### config.mk
export PLATFORM = ihp-sg13g2
export DESIGN_NAME = varredura_mapa_flat
export DESIGN_NICKNAME = d
export VERILOG_FILES = /design/src/rtl/varredura_mapa_pkg.sv /design/src/rtl/varredura_mapa_if.sv /design/src/rtl/varredura_mapa_contador.sv /design/src/rtl/varredura_mapa.sv /design/src/flat_wrapper.sv
export SDC_FILE = /design/constraint.sdc
export NUM_CORES = 1
export LEC_CHECK = 0
export ABC_AREA = 0
export BUFFER_PORTS_ARGS = -buffer_cell sg13g2_buf_2
export CORE_UTILIZATION = 40
export CTS_CLUSTER_DIAMETER = 50
export DETAILED_ROUTE_END_ITERATION = 16
export GPL_ROUTABILITY_DRIVEN = 0
export HOLD_SLACK_MARGIN = 0.06
export PLACE_DENSITY = 0.61
export SLEW_MARGIN = 20
export SYNTH_ARGS = -nofsm -noshare
export SYNTH_HDL_FRONTEND = slang
export SYNTH_HIERARCHICAL = 1
export SYNTH_SLANG_ARGS = --single-unit
export TNS_END_PERCENT = 50
### constraint.sdc
create_clock -name clk -period 1.65 [get_ports clk]
set_clock_uncertainty 0.15 [all_clocks]
set_input_delay 0.165 -clock clk [delete_from_list [all_inputs] [get_ports clk]]
set_output_delay 0.165 -clock clk [all_outputs]
set_load 0.01 [all_outputs]
### src/rtl/varredura_mapa_pkg.sv
// Shared constants, cursor struct and column decode for the LED matrix scanner.
package varredura_mapa_pkg;

  localparam int NUM_COLUNAS = 5;
  localparam int NUM_LINHAS  = 7;

  localparam logic [NUM_COLUNAS-1:0] COLUNAS_OFF = 5'b11111;

  // Cursor position and enable as captured once per frame.
  typedef struct packed {
    logic       en;
    logic [2:0] x;
    logic [2:0] y;
  } cursor_t;

  // One-hot active-low column select for column c (0..4).
  function automatic logic [NUM_COLUNAS-1:0] coluna_onehot(input logic [2:0] c);
    logic [NUM_COLUNAS-1:0] um;
    um = 5'b00001;
    return ~(um << c);
  endfunction

endpackage

### src/rtl/varredura_mapa_if.sv
// Map/cursor inputs and matrix drive outputs of the scanner.
interface varredura_mapa_if;
  import varredura_mapa_pkg::*;

  logic [NUM_LINHAS-1:0]  mapa0;
  logic [NUM_LINHAS-1:0]  mapa1;
  logic [NUM_LINHAS-1:0]  mapa2;
  logic [NUM_LINHAS-1:0]  mapa3;
  logic [NUM_LINHAS-1:0]  mapa4;
  logic                   cursor_en;
  logic [2:0]             cursor_x;
  logic [2:0]             cursor_y;
  logic [NUM_COLUNAS-1:0] colunas;
  logic [NUM_LINHAS-1:0]  linhas;
  logic                   frame_start;

  // Source of map words and cursor; sink of the matrix drive.
  modport master (
    output mapa0, mapa1, mapa2, mapa3, mapa4,
    output cursor_en, cursor_x, cursor_y,
    input  colunas, linhas, frame_start
  );

  // The scanner itself.
  modport slave (
    input  mapa0, mapa1, mapa2, mapa3, mapa4,
    input  cursor_en, cursor_x, cursor_y,
    output colunas, linhas, frame_start
  );
endinterface

### src/rtl/varredura_mapa_contador.sv
// Column-period divider and column counter for the matrix scan.
module contador_varredura #(
  parameter int DIV = 50000
) (
  input  logic       clk,
  input  logic       reset,
  input  logic       en,
  output logic [2:0] col,
  output logic       blank,
  output logic       fim_frame
);
  localparam int             DW     = $clog2(DIV);
  localparam logic [DW-1:0]  ULTIMO = DW'(DIV - 1);

  logic [DW-1:0] div_cnt;

  // div_cnt runs 0..DIV-1 per column; col steps 0..4 on each wrap.
  always_ff @(posedge clk) begin
    if (reset) begin
      div_cnt <= '0;
      col     <= '0;
    end else if (en) begin
      if (div_cnt == ULTIMO) begin
        div_cnt <= '0;
        col     <= (col == 3'd4) ? 3'd0 : col + 3'd1;
      end else begin
        div_cnt <= div_cnt + 1'b1;
      end
    end
  end

  // Blank is the first cycle of every column; fim_frame the last cycle of column 4.
  always_comb begin
    blank     = (div_cnt == '0);
    fim_frame = (col == 3'd4) && (div_cnt == ULTIMO);
  end

endmodule

### src/rtl/varredura_mapa.sv
// 5x7 LED matrix scanner: per-frame snapshot, blink timing and cursor overlay.
module varredura_mapa
  import varredura_mapa_pkg::*;
#(
  parameter int DIV          = 50000,
  parameter int BLINK_FRAMES = 50
) (
  input  logic               clk,
  input  logic               reset,
  varredura_mapa_if.slave    bus
);
  localparam int                FW        = (BLINK_FRAMES > 1) ? $clog2(BLINK_FRAMES) : 1;
  localparam logic [FW-1:0]     FRAME_ULT = FW'(BLINK_FRAMES - 1);

  logic [2:0]  col;
  logic        blank;
  logic        fim_frame;

  // em_reset marks the cycle right after a reset edge: counters hold so the
  // first cycle after release is the column-0 blank cycle.
  logic        em_reset;
  logic        fs_q;
  logic [FW-1:0] frame_cnt;
  logic        blink;
  logic        blink_q;
  cursor_t     cur;
  logic [NUM_COLUNAS-1:0][NUM_LINHAS-1:0] buffer;
  logic [NUM_LINHAS-1:0] linhas_drv;

  contador_varredura #(.DIV(DIV)) u_cont (
    .clk       (clk),
    .reset     (reset),
    .en        (~em_reset),
    .col       (col),
    .blank     (blank),
    .fim_frame (fim_frame)
  );

  // Reset tracking and registered frame_start (high during the column-0 blank cycle).
  always_ff @(posedge clk) begin
    if (reset) begin
      em_reset <= 1'b1;
      fs_q     <= 1'b0;
    end else begin
      em_reset <= 1'b0;
      fs_q     <= em_reset || fim_frame;
    end
  end

  // At the edge ending the column-0 blank cycle: snapshot map/cursor, advance blink.
  // The overlay uses the blink phase captured with the snapshot, so a toggle
  // shows from the following frame on.
  always_ff @(posedge clk) begin
    if (reset) begin
      buffer    <= '0;
      cur       <= '0;
      frame_cnt <= '0;
      blink     <= 1'b0;
      blink_q   <= 1'b0;
    end else if (fs_q) begin
      buffer  <= {bus.mapa4, bus.mapa3, bus.mapa2, bus.mapa1, bus.mapa0};
      cur     <= '{en: bus.cursor_en, x: bus.cursor_x, y: bus.cursor_y};
      blink_q <= blink;
      if (frame_cnt == FRAME_ULT) begin
        frame_cnt <= '0;
        blink     <= ~blink;
      end else begin
        frame_cnt <= frame_cnt + 1'b1;
      end
    end
  end

  // Row data with optional cursor pixel inversion; out-of-range cursor ignored.
  always_comb begin
    linhas_drv = buffer[col];
    if (cur.en && (cur.x <= 3'd4) && (cur.y <= 3'd6) && (cur.x == col))
      linhas_drv[cur.y] = linhas_drv[cur.y] ^ blink_q;
  end

  // Output decode from registers only: blank cycle turns everything off.
  always_comb begin
    bus.colunas     = blank ? COLUNAS_OFF : coluna_onehot(col);
    bus.linhas      = blank ? '0 : linhas_drv;
    bus.frame_start = fs_q;
  end

endmodule

### src/flat_wrapper.sv
// flat-port wrapper written by rule: the top's interface ports become plain ports
module varredura_mapa_flat import varredura_mapa_pkg::*;
#(
  parameter int DIV          = 50000,
  parameter int BLINK_FRAMES = 50
)
  (clk, reset, bus_mapa0, bus_mapa1, bus_mapa2, bus_mapa3, bus_mapa4, bus_cursor_en, bus_cursor_x, bus_cursor_y, bus_colunas, bus_linhas, bus_frame_start);
  varredura_mapa_if bus_i ();
  input  logic clk;
  input  logic reset;
  input wire logic [$bits(bus_i.mapa0)-1:0] bus_mapa0;
  input wire logic [$bits(bus_i.mapa1)-1:0] bus_mapa1;
  input wire logic [$bits(bus_i.mapa2)-1:0] bus_mapa2;
  input wire logic [$bits(bus_i.mapa3)-1:0] bus_mapa3;
  input wire logic [$bits(bus_i.mapa4)-1:0] bus_mapa4;
  input wire logic [$bits(bus_i.cursor_en)-1:0] bus_cursor_en;
  input wire logic [$bits(bus_i.cursor_x)-1:0] bus_cursor_x;
  input wire logic [$bits(bus_i.cursor_y)-1:0] bus_cursor_y;
  output wire logic [$bits(bus_i.colunas)-1:0] bus_colunas;
  output wire logic [$bits(bus_i.linhas)-1:0] bus_linhas;
  output wire logic [$bits(bus_i.frame_start)-1:0] bus_frame_start;
  assign bus_i.mapa0 = bus_mapa0;
  assign bus_i.mapa1 = bus_mapa1;
  assign bus_i.mapa2 = bus_mapa2;
  assign bus_i.mapa3 = bus_mapa3;
  assign bus_i.mapa4 = bus_mapa4;
  assign bus_i.cursor_en = bus_cursor_en;
  assign bus_i.cursor_x = bus_cursor_x;
  assign bus_i.cursor_y = bus_cursor_y;
  assign bus_colunas = bus_i.colunas;
  assign bus_linhas = bus_i.linhas;
  assign bus_frame_start = bus_i.frame_start;
  varredura_mapa #(.DIV(DIV), .BLINK_FRAMES(BLINK_FRAMES)) u_core (.clk(clk), .reset(reset), .bus(bus_i));
endmodule
======== Word-level counts from Yosys, hierarchy flattened ========
Index checks and enable logic that the tools add are counted.
storage, ports and cells
  register bits after elaboration ......... 71
  input bits .............................. 44
  output and inout bits ................... 13
  word-level logic and storage cells ...... 55
operators by class
  $add $sub $neg .......................... 3
  $lt $le $gt $ge ......................... 5
  equal/unequal tests ..................... 4
  shift-type cells ........................ 1
  multiplexer cells ....................... 14
  bitwise gates (word level) .............. 4
  reduce and logical (&&, ||, !) cells .... 9
operators with widths
  cell                     count
  $bmux W7 S3              1
  $mux W7                  3
  $add A16 B1 Y16 const B  1
  $eq A16 B16 Y1 const B   1
  $logic_not A16 Y1        1
  $mux W16                 1
  $lt A3 B4 Y1 const B     2
  $bwmux W7                1
  $add A6 B1 Y6 const B    1
  $eq A6 B6 Y1 const B     1
  $le A3 B3 Y1 const B     2
  $mux W6                  1
  $logic_and A1 B1 Y1      5
  $mux W5                  1
  $not A5 Y5               1
  $shl A1 B3 Y5 const A    1
  $reduce_and A2 Y1        2
  $add A3 B1 Y3 const B    1
  $bmux W1 S3              1
  $demux W1 S3             1
  $eq A3 B3 Y1             1
  $eq A3 B3 Y1 const B     1
  $ge A3 B1 Y1 const B     1
  $mux W1                  3
  4 further kinds          5

======== Longest topological paths before layout ========
Gate-level depths: netlist of run 1.
  word-level depth ........................ 8
  gate-level depth with buffers ........... 9
  depth with buffers taken out ............ 7

======== Modules after synthesis ========
The synthesis of run 1 kept the hierarchy.
modules (own cells, without submodules)
  module              instances  cells an instance  area an instance (µm²)  sequential area each (µm²)
  varredura_mapa      1          366                5631.7                  2547.4
  contador_varredura  1          115                1910.6                  930.8

======== Worst setup path before layout of run 1 ========
OpenSTA, ideal clock, no wires.
  kind .................................... register to output
  from .................................... register u_core.u_cont.col[1]
  to ...................................... output port bus_linhas[0]
  data arrival time ....................... 1336 ps
  required time ........................... 1335 ps
  slack ................................... -1 ps
  stages on the path, launching flop included .. 9
  path buffers ............................ 2
  cell sequence ........................... dfrbpq_1 > buf_16 > mux2_1 > a22oi_1 > a21oi_1 > nor4_2 > buf_4 > a21o_1 > nand3_1
between the ends
  cells in the longest elaborated chain, start to end .. 8
  elaborated cells between the ends (all ways) .. 10
  those cells by class .................... eq/ne (1); mux (7); bitwise (1); reduce/logical (1)
RTL lines
  what                           line                           source
  start: declaration             varredura_mapa_contador.sv:8   output logic [2:0] col,
  start signal: assignment       varredura_mapa_contador.sv:25  col <= (col == 3'd4) ? 3'd0 : col + 3'd1;
  $bmux W7 S3                    varredura_mapa.sv:75           linhas_drv = buffer[col];
  $mux W7 (not written as such)  varredura_mapa.sv:75
  $bmux W1 S3                    varredura_mapa.sv:77           linhas_drv[cur.y] = linhas_drv[cur.y] ^ blink_q;
  $mux W1 (not written as such)  varredura_mapa.sv:77
  $xor A1 B1 Y1                  varredura_mapa.sv:77
  $bwmux W7                      varredura_mapa.sv:77
  $mux W7 *                      varredura_mapa.sv:76           if (cur.en && (cur.x <= 3'd4) && (cur.y <= 3'd6) && (cur.x == col))
  $mux W7 *                      varredura_mapa.sv:83           bus.linhas = blank ? '0 : linhas_drv;
  end: declaration               flat_wrapper.sv:20             output wire logic [$bits(bus_i.linhas)-1:0] bus_linhas;
Every way passes the cells marked *; elsewhere a longest branch is shown, timed or not. The select of a mux whose other input is x is not followed.

======== Worst setup path after layout of run 1 ========
  from .................................... register u_core.u_cont.col[1]
  to ...................................... output port bus_linhas[2]
Same word-level chain as after synthesis.

==> out/results.ini, run 1 <==
[die]
fp.dieH_um=172
start_util=0.417
core_area_sq_um=18100
tap_cells=0
die_area_sq_um=29700
die_x_um=172
rows=35
ios=57

[clock_tree]
cts_root_buf=buf_4
clkTransAtPathRegs_ns=0.03
htreeDepth=4
cts_buffer_depth=2
cts_buffers=17
tritoncts=done
clkLatencyLatePin_ns=0.33
clock-sinks=71

[detailed_routing]
post_drt_wl_per_cell_um=21.3
vias=3992
wl_um=15500
drc=0
firstDrtPassIters=5
vias_per_cell=5.48
drtAntennaViolNets=0
drt_iter0_drc=178

[cells_and_area]
finalNetCount=760
layout_common_cells=71 x tiehi, 68 x buf_1, 67 x dfrbpq_1, 64 x buf_2, 62 x nand2_1
fillers=1012
layout_commonest_cell=tiehi
synthToLayoutAreaGrowth_pct=34.2
utilization=0.559
diodes=0
drive_above_1_share=0.150

[power]
leakage_nw=554
power.total_mw=4.04
power.density_nw_per_um2=399
vdd_ir_drop_max_mv=4.64

[worst_setup_path]
cp-end-kind=primary output
crit_slowest_cell=nor4_2
crit_chain=buf_8 -> mux2_2 -> a22oi_1 -> a21oi_2 -> nor4_2 -> buf_2 -> buf_1 -> nand3_1 -> nand3_1 -> buf_2
cp_max_fo=8
cpPeakStageDelay_ns=0.22
required_ns=1.33
cp_data_arrival_time_ns=1.75
critical_path_class=flip-flop to primary output
startpoint_type=flip-flop

[placed_design]
place_hpwl_um=11700
preCtsSetupSlack_ns=-0.0411
io_buffer_count=56

[grt]
track_usage=0.0718
grt_overflow=0
antenna_found_initial=0
grt_max_degree=17
grt_pass1_wl_um=24600
grt_pass1_vias=4070

[sta]
worst_pin_slew_ns=0.347
slew_viol_final=0
holdWs_ns=0.155
worst_slack_ns=-0.414
drv_fanout=1
post-route-period-util=1.25
finalCriticalPeriod_ns=2.06
setup_viol=12
finalHoldViolCount=0
rsz0062_at_grt=true
max_freq_ghz=0.485
tns_ns=-3.16
relSlewSlack=0.862

[outcome]
status=finished with violations
violations=fanout limit, setup timing

[synth]
ys_warn_count=5
synthFlopType=dfrbpq_1
ys_types=38
syn_area_per_cell_sq_um=15.7
ys_seq_elements=71
synth_cells=481
syn-cell-area_sq_um=7540
seq_area_frac_synth=0.461

[hold_path]
holdCritPathClass=flip-flop to flip-flop

[run]
max_cap_viol_count=0

-- area by class of cell --
| cell class | instances | area, sq um | area share |
|---|---|---|---|
| clock inverters | 9 | 49.0 | 0.00484 |
| multi-input cells | 367 | 3700 | 0.365 |
| inverters | 13 | 70.8 | 0.00699 |
| clock buffers | 23 | 435 | 0.0430 |
| flip-flops and latches | 71 | 3490 | 0.344 |
| tie cells | 71 | 515 | 0.0509 |
| repair buffers | 175 | 1870 | 0.185 |
-- worst paths after layout --
path	slack [ns]	startpoint	cells after the start	endpoint
setup reg to reg	0.15	u_core/bus.frame_start	6	u_core/buffer[29]
hold reg to reg	0.16	u_core/cur[5]	2	u_core/cur[5]
hold / removal	0.16	u_core/cur[5]	2	u_core/cur[5]
setup / recovery	-0.41	u_core/u_cont/col[1]	10	bus_linhas[2]
-- what timing repair did --
action                     4_1_cts  5_1_grt
gates resized for setup         12        5
setup buffers                    4        5
pin swaps                       10        7
setup endpoints to repair       12       14
hold buffers                    44        0
hold endpoints to repair        49        0
-- registers in the layout (all words and copies together) (netlist names) --
signal	count
u_core/u_cont/col	3
u_core/u_cont/div_cnt	16
u_core/blink	1
u_core/buffer	35
u_core/frame_cnt	6
u_core/bus.frame_start	1
u_core/blink_q	1
u_core/cur	7
u_core/em_reset	1
-- synth_stat cells (2+ instances only) --
| cell | count | area, sq um |
|---|---|---|
| and2_1 | 3 | 27.2 |
| inv_1 | 13 | 70.8 |
| nand4_1 | 19 | 207 |
| buf_2 | 2 | 18.1 |
| nor4_2 | 2 | 43.5 |
| or4_1 | 3 | 43.5 |
| a21oi_1 | 61 | 553 |
| nor2b_2 | 2 | 25.4 |
| xnor2_1 | 11 | 160 |
| nand2b_1 | 52 | 472 |
| buf_1 | 19 | 138 |
| nor2b_1 | 6 | 54.4 |
| nand3b_1 | 11 | 140 |
| a21o_1 | 10 | 127 |
| and4_1 | 2 | 29.0 |
| nand3_1 | 32 | 290 |
| o21ai_1 | 9 | 81.6 |
| nor3_1 | 3 | 27.2 |
| mux2_1 | 11 | 200 |
| buf_8 | 3 | 70.8 |
| a22oi_1 | 5 | 54.2 |
| dfrbpq_1 | 71 | 3480 |
| buf_4 | 3 | 43.5 |
| mux2_2 | 4 | 79.8 |
| tiehi | 2 | 14.5 |
| and3_1 | 2 | 25.4 |
| nor2_1 | 26 | 189 |
| xor2_1 | 7 | 102 |
| nor4_1 | 13 | 142 |
| or3_1 | 5 | 63.5 |
| nand2_1 | 62 | 450 |
-- power breakdown --
part           total, mW  switching (mW)  internal (mW)
registers           2.43          0.0305           2.39
clock network       1.28           0.494          0.787
logic              0.333           0.152          0.181
-- per-stage QoR --
step | cell area, sq um | cells
3_3_place_gp | 8770 | 644
3_5_place_dp | 8770 | 644
4_1_cts | 10100 | 724
2_1_floorplan | 8050 | 550
5_1_grt | 10100 | 729
6_report | 10100 | 729
-- worst max-delay path: cells and delay by family, from the launching register on --
kind / cells / cell delay, ns
and+or+nand+nor: 3 / 0.34
DFF: 1 / 0.21
buffers and inverters: 4 / 0.42
muxes: 1 / 0.17
AOI/OAI and AO/OA: 2 / 0.25
-- logic make-up after synthesis --
| group | after synthesis | synth area share |
|---|---|---|
| buffers and inverters | 41 | 0.0512 |
| AND/OR/NAND/NOR | 248 | 0.304 |
| multiplexers | 15 | 0.0370 |
| other | 2 | 0.00192 |
| AO/OA/AOI/OAI | 86 | 0.110 |
| flip-flops | 71 | 0.461 |
| XOR/XNOR | 18 | 0.0346 |
-- per-layer routing --
layer   share of wire  up-vias  global-route usage  wire length [um]
Metal1              -     2142                   -                 -
Metal2           0.55     1761               0.183              8540
Metal3           0.42       89               0.112              6510
Metal4          0.032        0                   0               501
Metal5              0        -                   0                 0
(Power assumes the default switching activity.)
==> run 2, diff against run 1 <==
--- a/config.mk
+++ b/config.mk
@@ -7,12 +7,12 @@
 export LEC_CHECK = 0
 export ABC_AREA = 0
 export BUFFER_PORTS_ARGS = -buffer_cell sg13g2_buf_2
-export CORE_UTILIZATION = 40
+export CORE_UTILIZATION = 30
 export CTS_CLUSTER_DIAMETER = 50
 export DETAILED_ROUTE_END_ITERATION = 16
 export GPL_ROUTABILITY_DRIVEN = 0
 export HOLD_SLACK_MARGIN = 0.06
-export PLACE_DENSITY = 0.61
+export PLACE_DENSITY = 0.48
 export SLEW_MARGIN = 20
 export SYNTH_ARGS = -nofsm -noshare
 export SYNTH_HDL_FRONTEND = slang
==> out/results.ini, run 2 (same netlist as run 1, synthesis figures left out) <==
[sta]
max_freq_ghz=0.505
relSlewSlack=0.833
worst_slack_ns=-0.331
setup_viol=12
finalHoldViolCount=0
drv_fanout=1
finalCriticalPeriod_ns=1.98
worst_pin_slew_ns=0.418
slew_viol_final=0
tns_ns=-2.47
rsz0062_at_grt=true
post-route-period-util=1.20

[cells_and_area]
stdcell_count=736
regMostFlops=u_core/buffer
design_area_sq_um=10700
utilization=0.435
diodes=0
drive_above_1_share=0.173
finalNetCount=767
top_regs=u_core/buffer: 35 flops, u_core/u_cont/div_cnt: 16 flops, u_core/cur: 7 flops
layout_common_cells=71 x buf_2, 71 x tiehi, 68 x dfrbpq_1, 67 x buf_1, 61 x nand2_1
synthToLayoutAreaGrowth_pct=41.3
largest_reg_flops=35

[run]
max_cap_viol_count=0

[worst_setup_path]
cp_data_arrival_time_ns=1.67
cp_max_fo=7
critical_path_class=flip-flop to primary output
startpoint_type=flip-flop
cpPeakStageDelay_ns=0.23
required_ns=1.33
crit_chain=buf_8 -> mux2_2 -> a22oi_1 -> a21oi_1 -> nor4_2 -> buf_2 -> a21o_1 -> nand3_1 -> buf_2
cp-end-kind=primary output
crit_buf_inv=3
cp_top_family=buffers and inverters
crit_slowest_cell=dfrbpq_2
path_common_cell=buf_2

[grt]
grt_max_degree=17
grt_overflow=0
grt_pass1_vias=4097
grt_pass1_wl_um=25800
antenna_found_initial=0
track_usage=0.0607

[die]
start_util=0.308
die_area_sq_um=37500
die_x_um=194
rows=41
fp.dieH_um=194
tap_cells=0
ios=57
core_area_sq_um=24500

[power]
power.density_nw_per_um2=462
leakage_nw=924
p_clk_frac=0.433
p_int_mw=4.10
combPwrFrac=0.074
power_switching_mw=0.816
vdd_ir_drop_max_mv=9.68
swShare=0.166
p_seq_frac=0.493

[clock_tree]
clkTransAtPathRegs_ns=0.03
cts_buffers=17
clkLatencyLatePin_ns=0.29
cts_buffer_depth=2
tritoncts=done
clock-sinks=71
cts_root_buf=buf_8
htreeDepth=4

[outcome]
violations=fanout limit, setup timing
status=finished with violations

[hold_path]
holdCritPathClass=flip-flop to flip-flop

[placed_design]
dpl.cell_count=643
io_buffer_count=56
place_hpwl_um=12500
dpl_cell_area_sq_um=8750

[detailed_routing]
drt_iter0_drc=175
post_drt_wl_per_cell_um=22.2
vias=3935
vias_per_cell=5.35
wl_um=16300
drc=0
drtAntennaViolNets=0
firstDrtPassIters=4

-- run 2: cell count changes in the layout (fill, tap and decap cells not counted), moves of 6 or more --
cell | previous run | this run
buf_16 | 0 | 17
buf_2 | 64 | 71
buf_8 | 21 | 6
nor4_1 | 12 | 6
nor4_2 | 3 | 9
-- run 2: power groups by stage --
stage,logic [mW],clock network [mW],registers [mW]
2_1_floorplan,0.167,0,2.43
3_3_place_gp,0.252,0,2.45
3_5_place_dp,0.256,0,2.45
4_1_cts,0.355,2.18,2.43
5_1_grt,0.399,2.26,2.43
6_report,0.362,2.13,2.43
-- run 2: worst paths after layout --
path,startpoint,endpoint,slack [ns],depth (start not counted)
worst max register to register,u_core/u_cont/div_cnt[3],u_core/u_cont/div_cnt[15],0.15,5
worst min-delay path,u_core/buffer[1],u_core/buffer[1],0.16,2
worst min register to register,u_core/buffer[1],u_core/buffer[1],0.16,2
worst max-delay path,u_core/u_cont/col[1],bus_linhas[3],-0.33,9
-- run 2: routing by layer --
metal / share of wire / track usage / vias to the layer above / wire, um
Metal1: - / - / 2152 / -
Metal5: 0 / 0 / - / 0
Metal4: 0.020 / 0.000237 / 0 / 326
Metal3: 0.43 / 0.0966 / 65 / 7090
Metal2: 0.55 / 0.152 / 1718 / 8910
-- run 2: cell type report --
class	count	area, sq um
Fill cell	1527	13800
Multi-Input combinational cell	367	3780
Inverter	13	70.8
Tie cell	71	515
Clock inverter	9	49.0
Clock buffer	23	793
Sequential cell	71	3480
Timing Repair Buffer	182	1970
-- run 2: worst register-to-register path: cells and delay by family, from the launching register on --
kind                   cells  stage delay (ns)
AO/OA/AOI/OAI              2             0.26
buffers and inverters      1             0.14
flip-flops                 1             0.18
AND/OR/NAND/NOR            2             0.63
-- run 2: repair_timing --
| item | CTS | global route |
|---|---|---|
| setup buffers | 15 | 4 |
| pin swaps | 7 | 15 |
| hold buffers | 43 | 0 |
| endpoints found under the setup margin | 12 | 13 |
| resized for setup | 19 | 17 |
| hold endpoints to repair | 45 | 0 |
-- run 2: metrics by stage --
stage | hold WS, ns | setup WS (ns) | total power, mW
6_report | 0.157 | -0.331 | 4.92
5_1_grt | 0.179 | -0.466 | 5.09
4_1_cts | 0.160 | -0.349 | 4.97
3_5_place_dp | 0.151 | -0.0749 | 2.70
3_3_place_gp | 0.147 | -0.0417 | 2.70
2_1_floorplan | 0.0472 | 0.0707 | 2.60
==> run 3, diff against run 2 <==
--- a/config.mk
+++ b/config.mk
@@ -13,6 +13,7 @@
 export GPL_ROUTABILITY_DRIVEN = 0
 export HOLD_SLACK_MARGIN = 0.06
 export PLACE_DENSITY = 0.48
+export SETUP_SLACK_MARGIN = 0.3
 export SLEW_MARGIN = 20
 export SYNTH_ARGS = -nofsm -noshare
 export SYNTH_HDL_FRONTEND = slang
==> out/results.ini, run 3 (same netlist as run 1, synthesis figures left out) <==
[worst_setup_path]
crit_chain=buf_8 -> mux2_2 -> a22oi_1 -> a21oi_2 -> nor4_2 -> buf_2 -> buf_8 -> a21o_1 -> nand3_1 -> buf_2
cp-end-kind=primary output
cp_top_family=buffers and inverters
startpoint_type=flip-flop
crit_buf_inv=4
critical_path_class=flip-flop to primary output
cp_max_fo=8
crit_slowest_cell=dfrbpq_2
path_depth=10
reg2reg_depth=17
cp_data_arrival_time_ns=1.68
required_ns=1.33
cpPeakStageDelay_ns=0.21

[power]
power_switching_mw=0.810
p_int_mw=4.09
p_clk_frac=0.435
p_seq_frac=0.495
swShare=0.165
power.density_nw_per_um2=456
vdd_ir_drop_max_mv=12.2
leakage_nw=912
combPwrFrac=0.070

[detailed_routing]
post_drt_wl_per_cell_um=22.0
vias=4042
vias_per_cell=5.43
firstDrtPassIters=4
wl_um=16400
drt_iter0_drc=172
drc=0
drtAntennaViolNets=0

[clock_tree]
clkTransAtPathRegs_ns=0.03
cts_buffer_depth=2
cts_root_buf=buf_8
htreeDepth=4
tritoncts=done
clock-sinks=71
cts_buffers=17
clkLatencyLatePin_ns=0.29

[die]
ios=57
die_area_sq_um=37500
rows=41
fp.dieH_um=194
tap_cells=0
start_util=0.308
die_x_um=194
core_area_sq_um=24500

[cells_and_area]
layout_common_cells=84 x buf_2, 71 x tiehi, 65 x dfrbpq_1, 62 x buf_1, 62 x nand2_1
finalNetCount=776
top_regs=u_core/buffer: 35 flops, u_core/u_cont/div_cnt: 16 flops, u_core/cur: 7 flops
fillers=1552
largest_reg_flops=35
regMostFlops=u_core/buffer
stdcell_count=745
diodes=0
layout_commonest_cell=buf_2
synthToLayoutAreaGrowth_pct=42.7
multi_input_area_sq_um=3800
register_area_sq_um=3490
drive_above_1_share=0.199

[sta]
finalHoldViolCount=0
max_freq_ghz=0.500
finalCriticalPeriod_ns=2.00
drv_fanout=1
setup_viol=22
relSlewSlack=0.841
worst_pin_slew_ns=0.399
post-route-period-util=1.21
slew_viol_final=0
holdWs_ns=0.157
worst_slack_ns=-0.349
rsz0062_at_grt=true

[outcome]
violations=fanout limit, setup timing
status=finished with violations

[run]
max_cap_viol_count=0

[grt]
antenna_found_initial=0
grt_max_degree=17
grt_pass1_vias=4183
track_usage=0.0598
grt_pass1_wl_um=25500
grt_overflow=0

[hold_path]
min_path_cells=2
holdCritPathClass=flip-flop to flip-flop

[placed_design]
place_hpwl_um=12100
dpl.cell_count=647
io_buffer_count=56

run 3: what timing repair did:
action,in CTS,in global routing
setup buffers,18,5
endpoints found under the setup margin,33,41
pin swaps,28,25
endpoints found under the hold margin,50,0
gates resized for setup,23,30
hold buffers,43,0
run 3: worst paths after layout:
path | start | endpoint | slack [ns]
max | u_core/u_cont/col[1] | bus_linhas[0] | -0.35
min | u_core/cur[5] | u_core/cur[5] | 0.16
max reg2reg | u_core/u_cont/div_cnt[7] | u_core/u_cont/div_cnt[14] | -0.35
min reg2reg | u_core/cur[5] | u_core/cur[5] | 0.16
run 3: final cells by class:
cell class              instances  area share
tie cells                      71      0.0479
clock buffers                  23      0.0736
flip-flops and latches         71       0.324
repair buffers                191       0.190
clock inverters                 9     0.00455
inverters                      13     0.00657
multi-input cells             367       0.353
run 3: through the flow:
step	util	total power, mW	area, sq um	TNS, ns	worst slack, ns
6_report	0.440	4.90	10800	-5.87	-0.349
2_1_floorplan	-	2.60	8050	0	0.0713
3_5_place_dp	0.359	2.70	8790	-0.628	-0.122
4_1_cts	0.434	4.94	10600	-5.12	-0.359
3_3_place_gp	0.359	2.70	8790	-0.454	-0.0729
5_1_grt	0.440	5.07	10800	-8.72	-0.461
run 3: worst register-to-register path: cells and delay by family (launching register included):
kind,cells,stage delay [ns]
buffers and inverters,13,1.01
AND/OR/NAND/NOR,3,0.36
flip-flops,1,0.18
AO/OA/AOI/OAI,1,0.17
run 3: per-layer routing:
metal	GRT usage	part of all wire	vias to the layer above	wire length, um
Metal4	0.00119	0.023	0	377
Metal5	0	0	-	0
Metal2	0.148	0.54	1803	8840
Metal1	-	-	2180	-
Metal3	0.0955	0.44	59	7150
run 3: power by group through the flow:
stage	Clock [mW]	Sequential [mW]	Combinational, mW
after global placement	0	2.45	0.248
after floorplan	0	2.43	0.167
after detailed placement	0	2.45	0.251
final	2.13	2.43	0.343
after global routing	2.25	2.43	0.379
after CTS	2.18	2.43	0.329
